## src/rtl/c11_bist_engine_pkg.sv

```systemverilog
`default_nettype none
// ============================================================================
//  Module      : c11_bist_engine_pkg
//  Description : Shared types, constants and next-state helpers for the
//                c11 BIST engine (LFSR pattern generator + 16-bit MISR).
//  Revision    : 1.0  initial release
// ============================================================================
package c11_bist_engine_pkg;

    // Datapath widths
    localparam int PAT_W = 10;
    localparam int SIG_W = 16;
    localparam int CNT_W = PAT_W + 1;   // one extra bit so a count of 0 can mean 1024

    // LFSR feedback taps (x^10 + x^7 + 1, period 1023)
    localparam int LFSR_TAP_HI = 9;
    localparam int LFSR_TAP_LO = 6;

    // Safe LFSR value used after reset and in place of an all-zero seed
    localparam logic [PAT_W-1:0] LFSR_RESET = 10'h001;

    // MISR feedback polynomial (CRC-16-CCITT)
    localparam logic [SIG_W-1:0] MISR_POLY = 16'h1021;

    // Run controller states
    typedef enum logic [1:0] {
        ST_IDLE  = 2'd0,
        ST_RUN   = 2'd1,
        ST_DRAIN = 2'd2,
        ST_DONE  = 2'd3
    } bist_state_t;

    // One LFSR step: shift left, feed back the XOR of the two taps into bit 0
    function automatic logic [PAT_W-1:0] lfsr_next(input logic [PAT_W-1:0] l);
        return {l[PAT_W-2:0], l[LFSR_TAP_HI] ^ l[LFSR_TAP_LO]};
    endfunction

    // One MISR step folding a single response bit into the signature
    function automatic logic [SIG_W-1:0] misr_next(input logic [SIG_W-1:0] m,
                                                   input logic             d);
        return {m[SIG_W-2:0], 1'b0}
             ^ (m[SIG_W-1] ? MISR_POLY : {SIG_W{1'b0}})
             ^ {{(SIG_W-1){1'b0}}, d};
    endfunction

endpackage
`default_nettype wire

```

## src/rtl/c11_bist_engine_misr16.sv

```systemverilog
`default_nettype none
// ============================================================================
//  Module      : c11_misr16
//  Description : 16-bit single-input signature register. Synchronous clear
//                has priority over the fold enable.
//  Revision    : 1.0  initial release
// ============================================================================
module c11_misr16
    import c11_bist_engine_pkg::*;
(
    input  logic             clk,
    input  logic             rst_n,
    input  logic             clr,
    input  logic             en,
    input  logic             din,
    output logic [SIG_W-1:0] sig
);

    // Signature register: clear on a new run, fold one response bit when enabled
    always_ff @(posedge clk or negedge rst_n) begin
        if (!rst_n) begin
            sig <= '0;
        end else if (clr) begin
            sig <= '0;
        end else if (en) begin
            sig <= misr_next(sig, din);
        end
    end

endmodule
`default_nettype wire

```

## src/rtl/c11_bist_engine.sv

```systemverilog
`default_nettype none
// ============================================================================
//  Module      : c11_bist_engine
//  Description : Logic BIST run controller. Drives LFSR patterns into a
//                10-input circuit under test, compresses its single-bit
//                response in a 16-bit MISR, and compares the final
//                signature with a golden value.
//  Revision    : 1.0  initial release
// ============================================================================
module c11_bist_engine
    import c11_bist_engine_pkg::*;
(
    input  logic             clk,
    input  logic             rst_n,
    input  logic             start_i,
    input  logic             abort_i,
    input  logic [PAT_W-1:0] seed_i,
    input  logic [PAT_W-1:0] count_i,
    input  logic [SIG_W-1:0] golden_i,
    output logic [PAT_W-1:0] pat_o,
    output logic             pat_valid_o,
    input  logic             resp_i,
    output logic             busy_o,
    output logic             done_o,
    output logic             pass_o,
    output logic [SIG_W-1:0] sig_o
);

    bist_state_t      state;
    logic [PAT_W-1:0] lfsr;
    logic [CNT_W-1:0] remaining;     // patterns still to apply, including the current one
    logic [SIG_W-1:0] golden_q;
    logic             resp_q;        // response captured at the last RUN edge
    logic             cap_pending;   // resp_q holds a capture not yet folded into the MISR
    logic             pat_valid_q;
    logic             busy_q;
    logic             done_q;
    logic             pass_q;

    logic             start_accept;
    logic             misr_en;
    logic [SIG_W-1:0] sig;

    // A start is honoured only from IDLE; abort is meaningless there, so start wins
    assign start_accept = (state == ST_IDLE) && start_i;

    // Fold the previous capture one cycle later; an abort freezes the signature
    assign misr_en = cap_pending && !abort_i &&
                     ((state == ST_RUN) || (state == ST_DRAIN));

    // Run controller: state, LFSR, pattern counter, response capture and outputs
    always_ff @(posedge clk or negedge rst_n) begin
        if (!rst_n) begin
            state       <= ST_IDLE;
            lfsr        <= LFSR_RESET;
            remaining   <= '0;
            golden_q    <= '0;
            resp_q      <= 1'b0;
            cap_pending <= 1'b0;
            pat_valid_q <= 1'b0;
            busy_q      <= 1'b0;
            done_q      <= 1'b0;
            pass_q      <= 1'b0;
        end else begin
            done_q <= 1'b0;
            case (state)
                ST_IDLE: begin
                    if (start_accept) begin
                        lfsr        <= (seed_i == '0) ? LFSR_RESET : seed_i;
                        remaining   <= {(count_i == '0), count_i};
                        golden_q    <= golden_i;
                        pass_q      <= 1'b0;
                        cap_pending <= 1'b0;
                        pat_valid_q <= 1'b1;
                        busy_q      <= 1'b1;
                        state       <= ST_RUN;
                    end
                end

                ST_RUN: begin
                    if (abort_i) begin
                        pat_valid_q <= 1'b0;
                        busy_q      <= 1'b0;
                        pass_q      <= 1'b0;
                        cap_pending <= 1'b0;
                        state       <= ST_IDLE;
                    end else begin
                        resp_q      <= resp_i;
                        cap_pending <= 1'b1;
                        lfsr        <= lfsr_next(lfsr);
                        remaining   <= remaining - 1'b1;
                        // This edge applies the last pattern
                        if (remaining == {{(CNT_W-1){1'b0}}, 1'b1}) begin
                            pat_valid_q <= 1'b0;
                            state       <= ST_DRAIN;
                        end
                    end
                end

                ST_DRAIN: begin
                    if (abort_i) begin
                        busy_q      <= 1'b0;
                        pass_q      <= 1'b0;
                        cap_pending <= 1'b0;
                        state       <= ST_IDLE;
                    end else begin
                        // The MISR takes its final fold on this same edge, so
                        // compare against the value it is about to hold
                        pass_q      <= (misr_next(sig, resp_q) == golden_q);
                        done_q      <= 1'b1;
                        busy_q      <= 1'b0;
                        cap_pending <= 1'b0;
                        state       <= ST_DONE;
                    end
                end

                ST_DONE: begin
                    state <= ST_IDLE;
                end

                default: begin
                    state <= ST_IDLE;
                end
            endcase
        end
    end

    c11_misr16 u_misr (
        .clk   (clk),
        .rst_n (rst_n),
        .clr   (start_accept),
        .en    (misr_en),
        .din   (resp_q),
        .sig   (sig)
    );

    // Pattern bus is forced to zero whenever no live pattern is presented
    assign pat_o       = pat_valid_q ? lfsr : '0;
    assign pat_valid_o = pat_valid_q;
    assign busy_o      = busy_q;
    assign done_o      = done_q;
    assign pass_o      = pass_q;
    assign sig_o       = sig;

endmodule
`default_nettype wire

```

## config.mk

```make
export PLATFORM = asap7
export DESIGN_NAME = c11_bist_engine
export DESIGN_NICKNAME = d
export VERILOG_FILES = /design/src/rtl/c11_bist_engine_pkg.sv /design/src/rtl/c11_bist_engine_misr16.sv /design/src/rtl/c11_bist_engine.sv
export SDC_FILE = /design/constraint.sdc
export NUM_CORES = 1
export LEC_CHECK = 0
export BUFFER_PORTS_ARGS = -buffer_cell BUFx3_ASAP7_75t_R
export CAP_MARGIN = 25
export CORE_ASPECT_RATIO = 1.25
export CORE_MARGIN = 1.5
export CORE_UTILIZATION = 57
export CORNER = WC
export DETAILED_ROUTE_END_ITERATION = 12
export HOLD_SLACK_MARGIN = 12.0
export PLACE_DENSITY = 0.82
export SETUP_SLACK_MARGIN = 50.0
export SYNTH_ARGS = -nofsm -noshare
export SYNTH_HDL_FRONTEND = slang
export SYNTH_SLANG_ARGS = --single-unit
```

## constraint.sdc

```tcl
# times in ps, capacitances in fF
create_clock -name clk -period 420 [get_ports clk]
set_input_delay 84 -clock clk [delete_from_list [all_inputs] [get_ports clk]]
set_output_delay 84 -clock clk [all_outputs]
set_load 2 [all_outputs]
```

After elaboration in Yosys (flattened, before gate mapping) --
Cells that the tools add are included.
Operators by class: muxes and demuxes 28, eq/ne operators 9, reductions and logical operators 18, add/subtract/negate cells 1, bitwise gates (word level) 4
Operators by type and width (count):
- $mux 10 | 4
- $mux 16 | 2
- $mux 11 | 2
- $pmux 11 s2 | 1
- $logic_not 10->1 | 2
- $pmux 10 s2 | 1
- $eq 16x16->1 | 1
- $xor 16x1->16 | 1
- $xor 16x13->16 | 1
- $mux 13 | 1
- $eq 11x1->1 const B | 1
- $sub 11x1->11 const B | 1
- $pmux 1 s3 | 3
- $reduce_and 3->1 | 3
- $mux 1 | 8
- $mux 2 | 4
- $pmux 2 s4 | 1
- $reduce_and 2->1 | 4
- $ne 2x2->1 const B | 3
- $eq 2x2->1 const B | 2
- $reduce_bool 2->1 | 2
- $logic_and 1x1->1 | 3
- $ne 3x2->1 const B | 1
- $reduce_bool 3->1 | 1
- 7 further kinds | 7
Storage, ports and cells: bits of input ports 41, output and inout bits 30, flip-flop bits (word level) 61

Longest topological paths before layout --
Gate-level depths: netlist (run 1).
word-level depth 6, gate-level depth with buffers 7, gate-level depth less buffers 4

Cells and area by module --
Synthesis (run 1) repeated with hierarchy kept, for this count alone.
Second synthesis, totals: cell total of the unflattened synthesis 358, area, all modules 53.057 sq um
Modules (own cells, without submodules):
- c11_bist_engine | sequential area each 17.059 sq um, area each 39.905 sq um, cells each 270, instances 1
- c11_misr16 | sequential area each 6.065 sq um, area each 13.151 sq um, cells each 88, instances 1

Least setup slack after synthesis (run 1) --
OpenSTA, ideal clock, no wires.
path kind reg-to-reg, from register remaining[0], to register remaining[5], arrival 325.8 ps, stages on the path, launching flop included 6, path buffers 1, period minus slack after synthesis 360.0 ps, required time 385.8 ps, setup slack 60.0 ps, cell sequence DFFASRHQNx1 -> AND4x1 -> BUFx6f -> AND3x1 -> AO32x1 -> AO22x2
Between the ends: word-level cells in the longest chain between the ends 3
RTL lines:
- from (decl) | RTL line c11_bist_engine.sv:31 | logic [CNT_W-1:0] remaining;
- from (signal assigned) | RTL line c11_bist_engine.sv:70 | remaining <= {(count_i == '0), count_i};
- from (signal assigned) | RTL line c11_bist_engine.sv:91 | remaining <= remaining - 1'b1;
- $sub 11x1->11 | RTL line c11_bist_engine.sv:91
- $mux 11 | RTL line c11_bist_engine.sv:81 | if (abort_i) begin
- $pmux 11 s2 | RTL line c11_bist_engine.sv:66 | case (state)
Every way passes these cells. The select of a mux whose other input is x is not followed. A chain may end at the register's enable or synchronous reset.

Worst setup path in the final report (run 1) --
from register state[0], to register u_misr.sig[4]
Between the ends: word-level cells in the longest chain between the ends 4, elaborated cells on any way between the ends 8
RTL lines:
- from (decl) | RTL line c11_bist_engine.sv:29 | bist_state_t state;
- from (signal assigned) | RTL line c11_bist_engine.sv:54 | state <= ST_IDLE;
- from (signal assigned) | RTL line c11_bist_engine.sv:76 | state <= ST_RUN;
- from (signal assigned) | RTL line c11_bist_engine.sv:86 | state <= ST_IDLE;
- $eq 2x1->1 / $eq 2x2->1 (equally long branches) | RTL line c11_bist_engine.sv:49 | ((state == ST_RUN) || (state == ST_DRAIN));
- $logic_or 1x1->1 | RTL line c11_bist_engine.sv:49
- $logic_and 1x1->1 | RTL line c11_bist_engine.sv:48 | assign misr_en = cap_pending && !abort_i &&
- $reduce_bool 2->1 (no source line)
- to (signal assigned) | RTL line c11_bist_engine_misr16.sv:26 | sig <= misr_next(sig, din);
- to (decl) | RTL line c11_bist_engine_misr16.sv:16 | output logic [SIG_W-1:0] sig
Several ways; a longest one is shown, not always the timed one.

==> results by group, run 1 <==
Status
  • Status: finished, final reports clean

Clock network
  • TritonCTS clock tree: built
  • Clk Tree Root Cell: BUFx2
  • CTS Buf Count: 9
  • H-tree level count: 3
  • Clock transition at path regs: ~46 ps
  • Clock buffer depth: 2
  • Clock sink total: 61
  • Skew-Pair Late Insertion Delay: ~96 ps

Critical path
  • Req. time, crit path: around 490 ps
  • Crit path capture type: register
  • Maximum fanout along the worst path: 8
  • Worst reg2reg path depth: 6
  • Cell Chain, Critical Path: BUFx6f -> XNOR2x1 -> OR3x1 -> BUFx6f -> OAI21x1 -> OA21x2
  • CP bufs+invs: 2
  • Flop-to-flop setup slack: approximately 29 ps
  • FF-to-FF Start: state[0]
  • Crit path DAT: roughly 460 ps
  • Critical path startpoint category: register
  • CP delay by family, top: flip-flops
  • Crit Path Category: register to register
  • Worst path max stage delay: 121 ps
  • Most frequent CP cell: BUFx6f
  • RR Endpoint: u_misr.sig[4]
  • CP max-delay cell: DFFASRHQNx1

Placement
  • Post-DP HPWL: roughly 820 µm
  • DP Area: between 60 and 70 µm²
  • Dpl cells: between 500 and 600
  • Global placement routability congestion: approximately 0.53
  • PortBufs: 70

STA
  • Max Clock Freq: approximately 2.6 GHz
  • Number of failing hold endpoints at the final stage: 0
  • RSZ-0062 raised after global routing: true
  • Measured slew at the worst slew-check pin: 196 ps
  • Setup violators final: 0
  • TNS Setup: 0 ps
  • Clock Skews: about 8.9 ps
  • Final Cycle Share: between 90 and 100%
  • Final critical-path required period: just under 400 ps
  • Slew headroom: 38.7%
  • Pins Over Slew Limit: 0

Pwr
  • Int Pwr: 0.383 mW
  • Sw Ratio: between 30% and 40%
  • Total design power: about 0.60 mW
  • Logic pwr share: between 40% and 50%
  • PD cells: just under 9000 mW/mm²
  • Sw Pwr: approximately 0.22 mW
  • Register share of total power: roughly 36%
  • Peak VDD IR: around 3200 µV
  • Clk network pwr share: between 10% and 20%
  • P_leak: 735 nW

Synth
  • Register bit total from synthesis: 61
  • Register area share after synthesis: between 40% and 50%
  • Synth Cell Area: between 50 and 60 µm²
  • Cells after Synth: 359
  • Synth Area per Inst: around 0.15 µm²
  • Yosys cell types: 40
  • Syn. warnings: 1

Global routing
  • Vias in the first global route: 3,895
  • First-pass GRT wire length: 1850 µm
  • Largest net degree at the start of global routing: 40
  • Tot GR Track Use: 8.87%
  • GR Overflow Total: 0

Routing
  • Vias/cell: 6.64
  • First-pass DRT Iterations: 4
  • Routed WL: ~1200 µm
  • Initial drt markers: approximately 160
  • Vias: 4,197
  • Post-route ant nets: 0
  • Routed WL per cell: between 1.5 and 2 µm
  • DRC errors left: 0

Cells and area
  • Layout fillers: 441
  • Commonest non-fill, non-tap cell in the layout: BUFx3
  • Most frequent cells in the layout: BUFx3 (84), DFFASRHQNx1 (61), TIEHIx1 (61), BUFx2 (61), INVx1 (39)
  • Share of layout cells above drive strength 1: 43.1%
  • Post-route cell area: between 60 and 70 µm²
  • # diodes: 0
  • Post-layout net count: ~590
  • Non-Filler Instances: approximately 630
  • Area grow syn2layout: 32.4%

Min path
  • Worst hold path type: primary input to asynchronous set/reset pin

Flow run
  • Max-cap violations: 0

Floorplan
  • # IOs: between 70 and 80
  • Height of the die: 13.7 µm
  • Die X: between 10 and 15 µm
  • Starting density of the core: about three fifths
  • Placeable Area: approximately 90 µm²
  • FP Rows: 39
  • Die area: 159 µm²
-- power groups by stage --
stage / Sequential, mW / Clock, mW / Combinational [mW]
after floorplan: 0.220 / 0 / 0.201
after global routing: 0.218 / 0.0969 / 0.309
after CTS: 0.218 / 0.0925 / 0.277
final: 0.215 / 0.0924 / 0.295
after detailed placement: 0.223 / 0 / 0.260
after global placement: 0.222 / 0 / 0.257
-- metrics by stage --
step                      setup slack [ps]  hold slack [ps]  utilization [%]
after CTS                             35.0             12.8             74.7
after global placement                28.8             87.1             69.5
after floorplan                       60.0             41.2                -
after global routing                  23.9             26.2             77.1
final                                 29.1             33.2             77.1
after detailed placement              22.5             86.5             69.5
-- cell families (layout without fill, tap and decap cells) --
family | count (synthesis) | after routing | synth area share [%]
AOI/OAI and AO/OA | 118 | 119 | 24.3
buffers and inverters | 70 | 204 | 9.00
and+or+nand+nor | 88 | 88 | 16.0
other | 1 | 61 | 0.0836
DFF | 61 | 61 | 44.2
xor gates and xnor gates | 21 | 21 | 6.46
-- synth_stat cells --
master / count / area (µm²)
AND5x2: 1 / 0.292
INVx2: 1 / 0.0583
XNOR2x1: 1 / 0.175
AO22x2: 1 / 0.146
AO22x1: 3 / 0.394
AND2x2: 8 / 0.700
BUFx6f: 6 / 0.875
NOR3x1: 1 / 0.160
NOR2x1: 30 / 2.62
BUFx12f: 1 / 0.262
INVx1: 41 / 1.79
OA211x2: 12 / 1.40
XOR2x2: 2 / 0.321
AO32x1: 3 / 0.350
OAI21x1: 19 / 2.22
AO21x1: 35 / 3.06
NAND2x1: 5 / 0.437
TIEHIx1: 1 / 0.0437
BUFx3: 10 / 0.875
AND3x1: 11 / 0.962
AOI21x1: 15 / 1.75
DFFASRHQNx1: 61 / 23.1
AOI211x1: 1 / 0.175
XNOR2x2: 18 / 2.89
AO21x2: 1 / 0.102
OA21x2: 22 / 2.25
OR3x1: 15 / 1.31
BUFx4f: 1 / 0.117
OA22x2: 1 / 0.146
AND4x1: 8 / 0.816
INVx3: 1 / 0.0729
AOI22x1: 1 / 0.146
OR4x1: 5 / 0.510
NAND3x1: 1 / 0.160
BUFx2: 9 / 0.656
NAND2x2: 1 / 0.146
AO221x1: 1 / 0.146
OR5x1: 1 / 0.117
AND5x1: 1 / 0.117
OAI22x1: 3 / 0.437
-- how the worst max path moves through the flow --
stage / cells past startpoint / start / to
after floorplan: 5 / remaining[0] / remaining[5]
after global placement: 6 / state[0] / u_misr.sig[12]
after detailed placement: 6 / state[0] / u_misr.sig[12]
after CTS: 3 / pat_valid_o / pat_valid_o
after global routing: 3 / pat_valid_o / pat_valid_o
final: 6 / state[0] / u_misr.sig[4]
-- area by class of cell --
cell class	count	area [µm²]	share of cell area, %
clock buffers	13	1.44	2.08
inverters	43	2.03	2.93
multi-input cells	228	24.9	36.0
flip-flops and latches	61	23.1	33.4
well taps	78	2.27	3.28
tie cells	61	2.67	3.85
repair buffers	148	12.8	18.5
-- sequential cells by signal, summed over array words and instances, names as in the netlist --
signal / cells
busy_o: 1
cap_pending: 1
done_o: 1
golden_q: 16
lfsr: 10
pass_o: 1
pat_valid_o: 1
remaining: 11
resp_q: 1
state: 2
u_misr.sig: 16
-- metal layers --
layer  track usage [%]  vias to the layer above  routed length (µm)
M7                   0                        -                   0
M3                18.9                      326                 635
M6                   0                        0                   0
M5                3.98                        0                  51
M1                   -                     1542                   -
M4                2.10                       52                 126
M2                18.3                     2277                 365
-- worst register-to-register path: stages (launching register included) --
cell and delay (ps):
DFFASRHQNx1 121, BUFx6f 43, XNOR2x1 30, OR3x1 66, BUFx6f 48, OAI21x1 18
OA21x2 37
-- repair_timing --
| item | in CTS | in global routing |
|---|---|---|
| pin swaps | 3 | 6 |
| hold buffers | 18 | 1 |
| gates resized for setup | 13 | 24 |
| setup buffers | 19 | 16 |
| endpoints found under the hold margin | 22 | 1 |
| gates cloned | 2 | 1 |
| setup endpoints to repair | 54 | 66 |
(Power assumes the default switching activity.)
==> inputs of run 2 (changes only) <==
- PLACE_DENSITY: 0.82 -> 0.79
==> run 2 against run 1 <==
  * Sequential share of layout area down 0.22 points
  * Global-route usage fell by 0.18 points
  * Non-clock buffer count is 10 higher
  * Core utilization up 0.52 points
  * Critical endpoint is now pat_valid_o
  * Highest routed layer unchanged
==> results by group, run 2 (synthesized netlist as in run 1, its figures left out) <==
Cells and area
  • Most frequent cells in the layout: BUFx2 (79), BUFx3 (77), DFFASRHQNx1 (61), TIEHIx1 (61), INVx1 (39) (was BUFx3 (84), DFFASRHQNx1 (61), TIEHIx1 (61), BUFx2 (61), INVx1 (39))
  • Post-layout net count: 602 (was 593)
  • Layout fillers: 443 (was 441)
  • # diodes: 0 (unchanged)
  • Non-Filler Instances: 643 (was 632)
  • Commonest non-fill, non-tap cell in the layout: BUFx2 (was BUFx3)
  • Largest regs: golden_q (16), u_misr.sig (16), remaining (11) (unchanged)
  • Area grow syn2layout: 33.3% (was 32.4%)
  • Share of layout cells above drive strength 1: 43.9% (was 43.1%)

Global routing
  • Tot GR Track Use: 8.69% (was 8.87%)
  • GR Overflow Total: 0 (unchanged)
  • First-pass GRT wire length: 1820 µm (was 1850 µm)
  • Vias in the first global route: 3,855 (was 3,895)
  • Largest net degree at the start of global routing: 40 (unchanged)

Routing
  • First-pass DRT Iterations: 4 (unchanged)
  • Initial drt markers: 81 (was 161)
  • Post-route ant nets: 0 (unchanged)
  • DRC errors left: 0 (unchanged)
  • Routed WL per cell: 1.82 µm (was 1.87 µm)
  • Vias: 4,142 (was 4,197)
  • Vias/cell: 6.44 (was 6.64)
  • Routed WL: 1170 µm (was 1180 µm)

Placement
  • PortBufs: 70 (unchanged)
  • Place WS: 17.5 ps (was 22.5 ps)
  • Post-DP HPWL: 831 µm (was 824 µm)
  • Global placement routability congestion: 0.515 (was 0.528)
  • Dpl cells: 562 (unchanged)

Clock network
  • Clock transition at path regs: 46 ps (about the same)
  • Skew-Pair Late Insertion Delay: 95 ps (was 96 ps)
  • Clock buffer depth: 2 (unchanged)
  • TritonCTS clock tree: built (unchanged)
  • H-tree level count: 3 (unchanged)
  • Clock sink total: 61 (unchanged)
  • CTS Buf Count: 9 (unchanged)
  • Clk Tree Root Cell: BUFx2 (unchanged)

Pwr
  • Sw Pwr: 0.218 mW (was 0.219 mW)
  • Peak VDD IR: 3140 µV (was 3210 µV)
  • Sw Ratio: 36.2% (was 36.3%)
  • PD cells: 8660 mW/mm² (was 8710 mW/mm²)
  • Register share of total power: 35.7% (about the same)
  • Int Pwr: 0.385 mW (was 0.383 mW)
  • Logic pwr share: 49.5% (was 49.0%)
  • Clk network pwr share: 14.9% (was 15.3%)
  • P_leak: 738 nW (was 735 nW)

Floorplan
  • Placeable Area: 89.8 µm² (unchanged)
  • Starting density of the core: 58.2% (unchanged)
  • Die area: 159 µm² (unchanged)
  • FP Rows: 39 (unchanged)
  • Height of the die: 13.7 µm (unchanged)
  • Die X: 11.6 µm (unchanged)
  • # IOs: 71 (unchanged)

STA
  • TNS Setup: 0 ps (unchanged)
  • Max Clock Freq: 2.62 GHz (was 2.56 GHz)
  • Slew headroom: 38.0% (was 38.7%)
  • RSZ-0062 raised after global routing: true (unchanged)
  • Number of failing hold endpoints at the final stage: 0 (unchanged)
  • Final Cycle Share: 90.8% (was 93.1%)
  • Clock Skews: 7.94 ps (was 8.88 ps)
  • Crit path setup slack, layout: 38.8 ps (was 29.1 ps)
  • Pins Over Slew Limit: 0 (unchanged)
  • Setup violators final: 0 (unchanged)
  • Final critical-path required period: 381 ps (was 391 ps)
  • Measured slew at the worst slew-check pin: 199 ps (was 196 ps)

Critical path
  • Worst path max stage delay: 101 ps (was 121 ps)
  • Crit path DAT: 297 ps (was 457 ps)
  • Critical path startpoint category: register (unchanged)
  • Crit path capture type: primary output (was register)
  • CP max-delay cell: DFFASRHQNx1 (unchanged)
  • Req. time, crit path: 336 ps (was 486 ps)
  • Maximum fanout along the worst path: 11 (was 8)
  • Worst reg2reg path depth: 6 (unchanged)
  • Crit Path Category: register to primary output (was register to register)
  • Cell Chain, Critical Path: BUFx6f -> INVx1 -> BUFx3 (was BUFx6f -> XNOR2x1 -> OR3x1 -> BUFx6f -> OAI21x1 -> OA21x2)

Min path
  • Worst hold path type: primary input to asynchronous set/reset pin (unchanged)

Status
  • Status: finished, final reports clean (unchanged)

Flow run
  • Max-cap violations: 0 (unchanged)
run 2: changes by cell type in the layout (fill, tap and decap cells not counted), moves of 2 or more:
| cell | delta |
|---|---|
| BUFx2 | +18 |
| BUFx3 | -7 |
| BUFx6f | +2 |
| NOR2x1 | +2 |
| NOR2x2 | -2 |
run 2: metal layers:
metal  vias up  wire, µm  global-route usage (%)  share of wire [%]
M7           -         0                       0                  0
M1        1560         -                       -                  -
M2        2246       383                    17.5                 33
M4          49       105                    2.15                9.0
M6           0         0                       0                  0
M3         287       632                    19.0                 54
M5           0        46                    3.61                3.9
run 2: worst paths after layout:
check,start,endpoint,slack (ps)
min in group clk,abort_i,resp_q,31
max in group asynchronous,rst_n,golden_q[12],250
hold reg to reg,remaining[8],remaining[8],86
hold / removal,rst_n,golden_q[8],26
setup / recovery,pat_valid_o,pat_valid_o,39
setup reg to reg,state[1],u_misr.sig[11],49
run 2: power groups by stage:
| stage | Sequential (mW) | Clock, mW | Combinational [mW] |
|---|---|---|---|
| 6_report | 0.215 | 0.0897 | 0.299 |
| 5_1_grt | 0.218 | 0.0944 | 0.312 |
| 4_1_cts | 0.219 | 0.0896 | 0.276 |
| 3_5_place_dp | 0.223 | 0 | 0.260 |
| 3_3_place_gp | 0.222 | 0 | 0.257 |
| 2_1_floorplan | 0.220 | 0 | 0.201 |
run 2: worst max-delay path, delay by kind of cell (launching register included):
| family | cells | cell delay, ps |
|---|---|---|
| buffers and inverters | 3 | 100 |
| DFF | 1 | 101 |
run 2: metrics by stage:
stage	utilization [%]	hold WS (ps)	area [µm²]	power, mW
final	77.6	26.2	69.7	0.604
after global placement	69.6	86.4	62.5	0.480
after detailed placement	69.6	86.9	62.5	0.483
after global routing	77.6	22.1	69.7	0.625
after CTS	74.6	12.2	67.0	0.584
after floorplan	-	41.2	55.0	0.421
run 2: cell type report:
type / instances / area, µm² / area share (%)
clock buffers: 15 / 1.46 / 2.09
inverters: 43 / 1.97 / 2.82
multi-input cells: 227 / 24.7 / 35.4
flip-flops and latches: 61 / 23.1 / 33.2
well taps: 78 / 2.27 / 3.26
tie cells: 61 / 2.67 / 3.83
repair buffers: 158 / 13.6 / 19.5
run 2: timing repair:
action                                 in CTS  in global routing
pin swaps                                   1                  3
cloned                                      2                  1
endpoints found under the hold margin      21                  3
setup buffers                              15                 29
setup endpoints to repair                  59                 46
gates resized for setup                    15                 12
hold buffers                               16                  3
